## src/rtl/dds_bus_responder.sv

```systemverilog
// DDS bus responder: slave side of an asynchronous parallel DDS register bus.
// Bus pins are resynchronised into the clock domain. Writes land in a 64-word
// buffer bank, and a rising edge on dds_FUD copies that bank into the active bank.
// Reads return words from the active bank.
//
// Ports:
//   clock, reset      responder clock; asynchronous active-high reset
//   dds_addr          bus byte address (word index = addr[6:1])
//   dds_data_I        bus write data
//   dds_data_O        bus read data, registered
//   dds_data_T        0 = drive dds_data_O, 1 = high-Z
//   dds_control       {dds_reset, r_strobe_n, w_strobe_n}
//   dds_cs_n          board select, active low
//   dds_FUD           IO update; rising edge loads the active bank
//   ftw, ptw, asf     active-bank words at byte addresses 0x2F/0x2D, 0x31, 0x33
//   update_pulse      one-clock pulse when the active bank is loaded
//   proto_err         sticky: both strobes seen low while selected
//   wr_count          saturating count of accepted writes
module dds_bus_responder #(
  parameter int unsigned U_DDS_DATA_WIDTH = 16,
  parameter int unsigned U_DDS_ADDR_WIDTH = 7,
  parameter int unsigned U_DDS_CTRL_WIDTH = 3
) (
  input  logic                          clock,
  input  logic                          reset,
  input  logic [U_DDS_ADDR_WIDTH-1:0]   dds_addr,
  input  logic [U_DDS_DATA_WIDTH-1:0]   dds_data_I,
  output logic [U_DDS_DATA_WIDTH-1:0]   dds_data_O,
  output logic                          dds_data_T,
  input  logic [U_DDS_CTRL_WIDTH-1:0]   dds_control,
  input  logic                          dds_cs_n,
  input  logic                          dds_FUD,
  output logic [2*U_DDS_DATA_WIDTH-1:0] ftw,
  output logic [U_DDS_DATA_WIDTH-1:0]   ptw,
  output logic [U_DDS_DATA_WIDTH-1:0]   asf,
  output logic                          update_pulse,
  output logic                          proto_err,
  output logic [U_DDS_DATA_WIDTH-1:0]   wr_count
);

  localparam int unsigned IdxW  = U_DDS_ADDR_WIDTH - 1;
  localparam int unsigned Depth = 1 << IdxW;
  // Word indices of the tuning words (byte address >> 1).
  localparam int unsigned FtwHiIdx = 23;  // 0x2F
  localparam int unsigned FtwLoIdx = 22;  // 0x2D
  localparam int unsigned PtwIdx   = 24;  // 0x31
  localparam int unsigned AsfIdx   = 25;  // 0x33
  // Idle bus: dds_reset low, both strobes high.
  localparam logic [U_DDS_CTRL_WIDTH-1:0] CtrlIdle = U_DDS_CTRL_WIDTH'(3'b011);

  typedef enum logic [1:0] {StIdle, StWrite, StRead, StRst} state_e;

  // Reset asserts asynchronously and releases two clocks later. Because the
  // synchronisers preload idle levels, the release cannot look like a bus edge.
  logic [1:0] rst_sync_q;
  logic       rst_core;

  always_ff @(posedge clock or posedge reset) begin
    if (reset) rst_sync_q <= 2'b11;
    else       rst_sync_q <= {rst_sync_q[0], 1'b0};
  end
  assign rst_core = rst_sync_q[1];

  // Two-flop synchronisers. Address bit 0 selects a byte lane that this bus does not use.
  logic [IdxW-1:0]             addr_m, s_addr;
  logic [U_DDS_DATA_WIDTH-1:0] data_m, s_data;
  logic [U_DDS_CTRL_WIDTH-1:0] ctrl_m, s_ctrl;
  logic                        cs_m, s_cs_n, fud_m, s_fud;
  logic                        w_prev, fud_prev;
  logic                        unused_addr_lsb;

  assign unused_addr_lsb = dds_addr[0];

  always_ff @(posedge clock or posedge rst_core) begin
    if (rst_core) begin
      addr_m   <= '0;
      s_addr   <= '0;
      data_m   <= '0;
      s_data   <= '0;
      ctrl_m   <= CtrlIdle;
      s_ctrl   <= CtrlIdle;
      cs_m     <= 1'b1;
      s_cs_n   <= 1'b1;
      fud_m    <= 1'b0;
      s_fud    <= 1'b0;
      w_prev   <= 1'b1;
      fud_prev <= 1'b0;
    end else begin
      addr_m   <= dds_addr[U_DDS_ADDR_WIDTH-1:1];
      s_addr   <= addr_m;
      data_m   <= dds_data_I;
      s_data   <= data_m;
      ctrl_m   <= dds_control;
      s_ctrl   <= ctrl_m;
      cs_m     <= dds_cs_n;
      s_cs_n   <= cs_m;
      fud_m    <= dds_FUD;
      s_fud    <= fud_m;
      w_prev   <= s_ctrl[0];
      fud_prev <= s_fud;
    end
  end

  state_e state_q;
  logic   s_dds_reset, s_r_strobe_n, s_w_strobe_n;
  logic   rst_req, both_low, wr_en, rd_start, copy;

  assign s_dds_reset  = s_ctrl[2];
  assign s_r_strobe_n = s_ctrl[1];
  assign s_w_strobe_n = s_ctrl[0];

  assign rst_req  = s_dds_reset & ~s_cs_n;
  assign both_low = ~s_r_strobe_n & ~s_w_strobe_n & ~s_cs_n;
  assign wr_en    = (state_q == StIdle) & ~rst_req & ~s_cs_n & s_r_strobe_n &
                    w_prev & ~s_w_strobe_n;
  assign rd_start = (state_q == StIdle) & ~rst_req & ~s_cs_n & s_w_strobe_n &
                    ~s_r_strobe_n;
  // A FUD edge is dropped while the banks are held in reset.
  assign copy     = s_fud & ~fud_prev & ~rst_req & (state_q != StRst);

  // Register banks. The active bank copies the post-write buffer, so a write
  // and a FUD edge on the same clock both take effect.
  logic [U_DDS_DATA_WIDTH-1:0] buffer_q [Depth];
  logic [U_DDS_DATA_WIDTH-1:0] buffer_d [Depth];
  logic [U_DDS_DATA_WIDTH-1:0] active_q [Depth];

  always_comb begin
    for (int i = 0; i < int'(Depth); i++) buffer_d[i] = buffer_q[i];
    if (wr_en) buffer_d[s_addr] = s_data;
  end

  always_ff @(posedge clock or posedge rst_core) begin
    if (rst_core) begin
      for (int i = 0; i < int'(Depth); i++) begin
        buffer_q[i] <= '0;
        active_q[i] <= '0;
      end
    end else if (state_q == StRst) begin
      for (int i = 0; i < int'(Depth); i++) begin
        buffer_q[i] <= '0;
        active_q[i] <= '0;
      end
    end else begin
      for (int i = 0; i < int'(Depth); i++) begin
        buffer_q[i] <= buffer_d[i];
        if (copy) active_q[i] <= buffer_d[i];
      end
    end
  end

  // Bus FSM. All bus-facing outputs are registered.
  always_ff @(posedge clock or posedge rst_core) begin
    if (rst_core) begin
      state_q      <= StIdle;
      dds_data_O   <= '0;
      dds_data_T   <= 1'b1;
      proto_err    <= 1'b0;
      wr_count     <= '0;
      update_pulse <= 1'b0;
    end else begin
      update_pulse <= copy;
      dds_data_T   <= 1'b1;
      dds_data_O   <= '0;
      if (rst_req) begin
        state_q <= StRst;
      end else if (both_low) begin
        proto_err <= 1'b1;
        state_q   <= StIdle;
      end else begin
        unique case (state_q)
          StIdle: begin
            if (wr_en) begin
              state_q <= StWrite;
              if (wr_count != '1) wr_count <= wr_count + 1'b1;
            end else if (rd_start) begin
              state_q    <= StRead;
              dds_data_T <= 1'b0;
              dds_data_O <= active_q[s_addr];
            end
          end
          // Deselect does not end a write; only the strobe release does.
          StWrite: if (s_w_strobe_n) state_q <= StIdle;
          StRead: begin
            if (s_r_strobe_n || s_cs_n) begin
              state_q <= StIdle;
            end else begin
              dds_data_T <= 1'b0;
              dds_data_O <= active_q[s_addr];
            end
          end
          StRst: if (!s_dds_reset) state_q <= StIdle;
          default: state_q <= StIdle;
        endcase
      end
      if (state_q == StRst) begin
        wr_count  <= '0;
        proto_err <= 1'b0;
      end
    end
  end

  assign ftw = {active_q[FtwHiIdx], active_q[FtwLoIdx]};
  assign ptw = active_q[PtwIdx];
  assign asf = active_q[AsfIdx];

endmodule
```

## config.mk

```make
export PLATFORM = ihp-sg13g2
export DESIGN_NAME = dds_bus_responder
export DESIGN_NICKNAME = d
export VERILOG_FILES = /design/src/rtl/dds_bus_responder.sv
export SDC_FILE = /design/constraint.sdc
export NUM_CORES = 2
export LEC_CHECK = 0
export BUFFER_PORTS_ARGS = -buffer_cell sg13g2_buf_2
export CORE_ASPECT_RATIO = 0.8
export CORE_MARGIN = 25
export CORE_UTILIZATION = 31
export DETAILED_ROUTE_END_ITERATION = 8
export PLACE_DENSITY = 0.56
export SLEW_MARGIN = 20
export SYNTH_ARGS = -nofsm -noshare
export SYNTH_HDL_FRONTEND = slang
export SYNTH_SLANG_ARGS = --single-unit
```

## constraint.sdc

```tcl
create_clock -name clock -period 46.8 [get_ports clock]
set_input_delay 7.02 -clock clock [delete_from_list [all_inputs] [get_ports clock]]
set_output_delay 7.02 -clock clock [all_outputs]
set_load 0.02 [all_outputs]
```

---- After elaboration in Yosys (flattened, before gate mapping) ----
Index checks and enable logic that the tools add are counted.
word-level totals
  register bits ........................... 2143
  bits in latches ......................... 0
  memory bits (writable) .................. 0
  bits in read-only memories .............. 0
  bits of input ports ..................... 30
  output and inout bits ................... 99
  word-level logic and storage cells ...... 293
  memories ................................ 0
cells by class
  $add $sub $neg .......................... 1
  multiply operators ...................... 0
  div/mod/pow operators ................... 0
  $lt $le $gt $ge ......................... 2
  eq/ne operators ......................... 11
  shifts and indexed selects .............. 0
  multiplexer cells ....................... 102
  bitwise operators ....................... 19
  reductions and logical operators ........ 11
operators by type and width
  cell                                                         number
  two-way mux 1024 bit                                         3
  two-way mux 16 bit                                           78
  bitwise mux 1024 bit                                         1
  binary-select mux 16 bit (select 6 bit)                      1
  demux 16 bit (select 6 bit)                                  1
  case mux 16 bit (2 select lines)                             1
  adder 16 x 1 -> 16 bit (second input constant)               1
  != test 16 bit (second input constant)                       1
  two-way mux 2 bit                                            7
  bitwise AND 1 bit                                            13
  != test 4 bit (second input constant)                        3
  nonzero test 2 bit                                           5
  two-way mux 1 bit                                            8
  case mux 2 bit (4 select lines)                              1
  greater-or-equal comparator 7 bit (second input constant)    1
  less-than comparator 7 x 1 -> 1 bit (second input constant)  1
  inverter 6 -> 7 bit                                          1
  != test 5 bit (second input constant)                        1
  inverter 1 bit                                               5
  AND reduction 5 bit                                          1
  equality test 2 bit (second input constant)                  2
  != test 2 x 1 -> 1 bit (second input constant)               2
  AND reduction 4 bit                                          1
  equality test 2 x 1 -> 1 bit (second input constant)         1
  other kinds (6)                                              6

---- Depth between registers and ports, before layout ----
  depth after elaboration ................. 13
  depth in mapped cells ................... 13
  gate-level depth less buffers ........... 6

---- Worst setup path before layout ----
No wires, ideal clock.
  kind .................................... flip-flop to output port
  start ................................... reg active_q, in the netlist asf[13]
  end ..................................... out asf[13]
  arrival time ............................ 0.286 ns
  required time ........................... 39.780 ns
  setup slack ............................. 39.494 ns
  cell stages (with the launch flop) ...... 2
  buffers on the path ..................... 1
  path through ............................ dfrbpq_1 buf_1
RTL lines
  what                             line  RTL
  start, declared                  125   logic [U_DDS_DATA_WIDTH-1:0] active_q [Depth];
  start signal, assigned by index  146   if (copy) active_q[i] <= buffer_d[i];
  end, declared                    35    output logic [U_DDS_DATA_WIDTH-1:0] asf,
No word-level cell between the ends.

---- Worst setup path in the final report ----
  start ................................... reg active_q, in the netlist asf[12]
  end ..................................... out asf[12]
No word-level cell between the ends.

==> metrics <==
GRT Metal2 Usage 18.9%; nature of the critical path endpoint output pin; Clk pwr share about 37%; Syn Area/Cell 19.4 um^2; Post-CTS Setup Inserts 0; Initial Util a little under a third; total gr overflow 0; Metal3 Track Usage GR ~17%; PwrDens roughly 24 nW/um^2; number of max-cap violations 0; worst setup margin 38.88 ns; antenna violations before repair 6; leakage 26100 nW; share of the clock period used by the worst path 16.9%; DR vias/cell 7.19; die height 747 um; CP required just under 40 ns; fin cells between 10k and 15k; nets@finish approximately 11k; input/output buffers approximately 130; Die X between 900 and 1000 um; DR vias 77.3k; syn nets about 9.7k; largest family of logic cells by synthesized area simple AND/OR/NAND/NOR gates; post-cts sizing count 0; CP top delay family flip-flops; slowest stage delay, CP ~0.28 ns; combinational group share of total power 7.8%; Yosys reg bits 2143; max-fanout violation count 1; clk_skew 0.0241 ns; WP buf/inv 1; XOR/XNOR Fraction of Synth Area 0.0849%; setup_tns 0 ns; status finished with violations; Clock Sinks roughly 2.1k; Peak VDD IR approximately 0.49 mV; Slew @ Worst Pin ~1.3 ns; Post-Syn Area roughly 190000 um^2; Setup-failing EPs final 0; hpwl dp 373000 um; Simple-Gate Fraction of Synth Area between 10% and 20%; Final Max Slew Viols 0; total track usage between 8 and 9%; residual DRC count 0; DR iter-0 viols just over 5k; first-pass GRT wire length around 700000 um; Placement Rows roughly 180; WL per Instance approximately 46 um; Metal4 WL 13500 um; slowest library cell on the worst path dfrbpq_1; Fmax 126 MHz; CTS tree done; Die ar. 687000 um^2; Post-Synthesis Cells just under 10k; Setup crit start kind flip-flop; crit path time final a little under 8 ns; core box area 602000 um^2; unrepaired setup endpoints after global routing false; critical path, cell by cell buf_2; final hold violation count 0; IO Count between 100 and 150; # hold bufs at CTS 0; layout cell share with drive strength beyond 1 12.0%; number of global-route vias before repair around 80k; crit path DAT roughly 0.9 ns; WL Metal3 around 250000 um; Switch Pwr 0.926 mW; Yosys warning total 1; Worst-path clk slew 0.02 ns; post-synthesis compound-gate area fraction 11.6%; DP Worst Slack slightly below 40 ns; min-delay worst type reg2reg; drt total wl between 400000 and 500000 um; P_int slightly above 4 mW; Area Overhead vs Synth 9.26%; largest net degree at the start of global routing 9; H-tree levels 6; post-synthesis sequential area ratio a little under three fifths; critical setup path kind reg2out; top_reg_cell synth dfrbpq_1; Bufs on Longest Clock Path 4; RD Place Congestion between 0.4 and 0.5; Rel. slew slack between 40 and 50%; Reg power frac between 50% and 60%; placed cell count 10.4k; fin util 34.1%; first drt pass iteration count 7; failing checks fanout limit; Skew-Pair Late Insertion Delay 0.45 ns; critical path peak fanout 3; Unique masters post-synth 41; Sw Ratio between 10% and 20%; CTS Root Buffer Type buf_16; ANT nets after route 0; Hold Slack 0.190 ns; Metal2 WL around 230000 um; Inserted Clock Buffers between 300 and 400; post-synthesis mux area share around 6.8%; Most Crowded Layer GR Metal2; tap cell count 0; Metal4 Usage GRT less than 1%
power groups by stage:
stage	combinational [mW]	clock, mW	sequential (mW)
6_report	0.390	1.85	2.76
5_1_grt	0.425	1.89	2.77
4_1_cts	0.387	1.82	2.75
3_5_place_dp	0.384	0	2.77
3_3_place_gp	0.377	0	2.77
2_1_floorplan	0.241	0	3.10
placed cells by master (no fill, tap or decap), types with 5 or more instances in the layout:
cell       synthesis  routed
nor4_2             5       5
nand2_1           72      72
nor4_1             7       7
mux4_1            58      58
mux2_1           373     373
and3_1            15      15
nor3_1           143     143
nand3_1           44      44
mux2_2           195     195
o21ai_1          125     125
a21oi_2          187     187
nand4_1           16      16
a21oi_1          557     557
a221oi_1         726     726
and2_1           758     758
a21o_1            25      25
nor2_2           102     102
nand3b_1           9       9
buf_1            504    1704
buf_2            288     130
nor2_1          2039    2039
buf_16            23     393
inv_1             27      30
or2_1              9       9
nor3_2           272     272
dfrbpq_1        2143    2143
and4_1            16      16
antennanp          0       9
xnor2_1           11      11
nand2b_1          46      46
nor2b_1          333     333
a22oi_1          193     193
state kept, by name, indices dropped and copies added (netlist names), 2 cells and up:
name / count
data_m: 16
wr_count: 16
s_ctrl: 3
dds_data_O: 16
state_q: 2
asf: 16
ptw: 16
active_q: 960
s_addr: 6
rst_sync_q: 2
s_data: 16
ctrl_m: 3
addr_m: 6
ftw: 32
buffer_q: 1024
through the flow:
stage | power [mW] | area [um^2]
global route | 5.08 | 205000
global placement | 3.14 | 188000
detailed placement | 3.16 | 188000
floorplan | 3.34 | 188000
finish | 5.00 | 205000
CTS | 4.96 | 205000
layer usage:
layer | vias to the layer above | part of all wire (%)
Metal2 | 38077 | 46
Metal4 | 102 | 2.7
Metal3 | 1832 | 51
Metal1 | 37286 | -
Metal5 | - | 0.60
cell type report:
| class | instances | area, um^2 |
|---|---|---|
| repair buffers | 1834 | 13500 |
| fillers | 37548 | 397000 |
| inverters | 29 | 161 |
| clock buffers | 393 | 17800 |
| diodes | 9 | 49.0 |
| flip-flops and latches | 2143 | 105000 |
| multi-input cells | 6344 | 68800 |
| clock inverters | 5 | 34.5 |
| tie cells | 1 | 7.26 |
path summary, 6_finish.rpt:
| check | cells after the start | end | startpoint | slack (ns) |
|---|---|---|---|---|
| setup / recovery | 1 | asf[12] | asf[12] | 38.88 |
| hold / removal | 0 | s_data[7] | data_m[7] | 0.19 |
| setup reg to reg | 14 | dds_data_O[7] | s_addr[0] | 42.13 |
| hold reg to reg | 0 | s_data[7] | data_m[7] | 0.19 |
| max in group asynchronous | 2 | rst_sync_q[1] | reset | 39.99 |
| min in group asynchronous | 0 | addr_m[5] | rst_sync_q[1] | 0.35 |
Yosys cell counts, types with 44 or more instances:
cell type / count / area share [%]
a21oi_1: 557 / 2.7
a21oi_2: 187 / 1.4
a221oi_1: 726 / 5.6
a22oi_1: 193 / 1.1
and2_1: 758 / 3.7
buf_1: 504 / 1.9
buf_2: 288 / 1.4
buf_4: 210 / 1.6
buf_8: 156 / 2.0
dfrbpq_1: 2143 / 56
mux2_1: 373 / 3.6
mux2_2: 195 / 2.1
mux4_1: 58 / 1.2
nand2_1: 72 / 0.28
nand2b_1: 46 / 0.22
nand3_1: 44 / 0.21
nor2_1: 2039 / 7.9
nor2_2: 102 / 0.59
nor2b_1: 333 / 1.6
nor3_1: 143 / 0.69
nor3_2: 272 / 2.4
o21ai_1: 125 / 0.60
cells by family after synthesis:
group	after synthesis
flip-flops	2143
multiplexers	626
buffers and inverters	1210
AND/OR/NAND/NOR	3894
other	1
AO/OA/AOI/OAI	1813
XOR/XNOR	11
(Power assumes the default switching activity.)
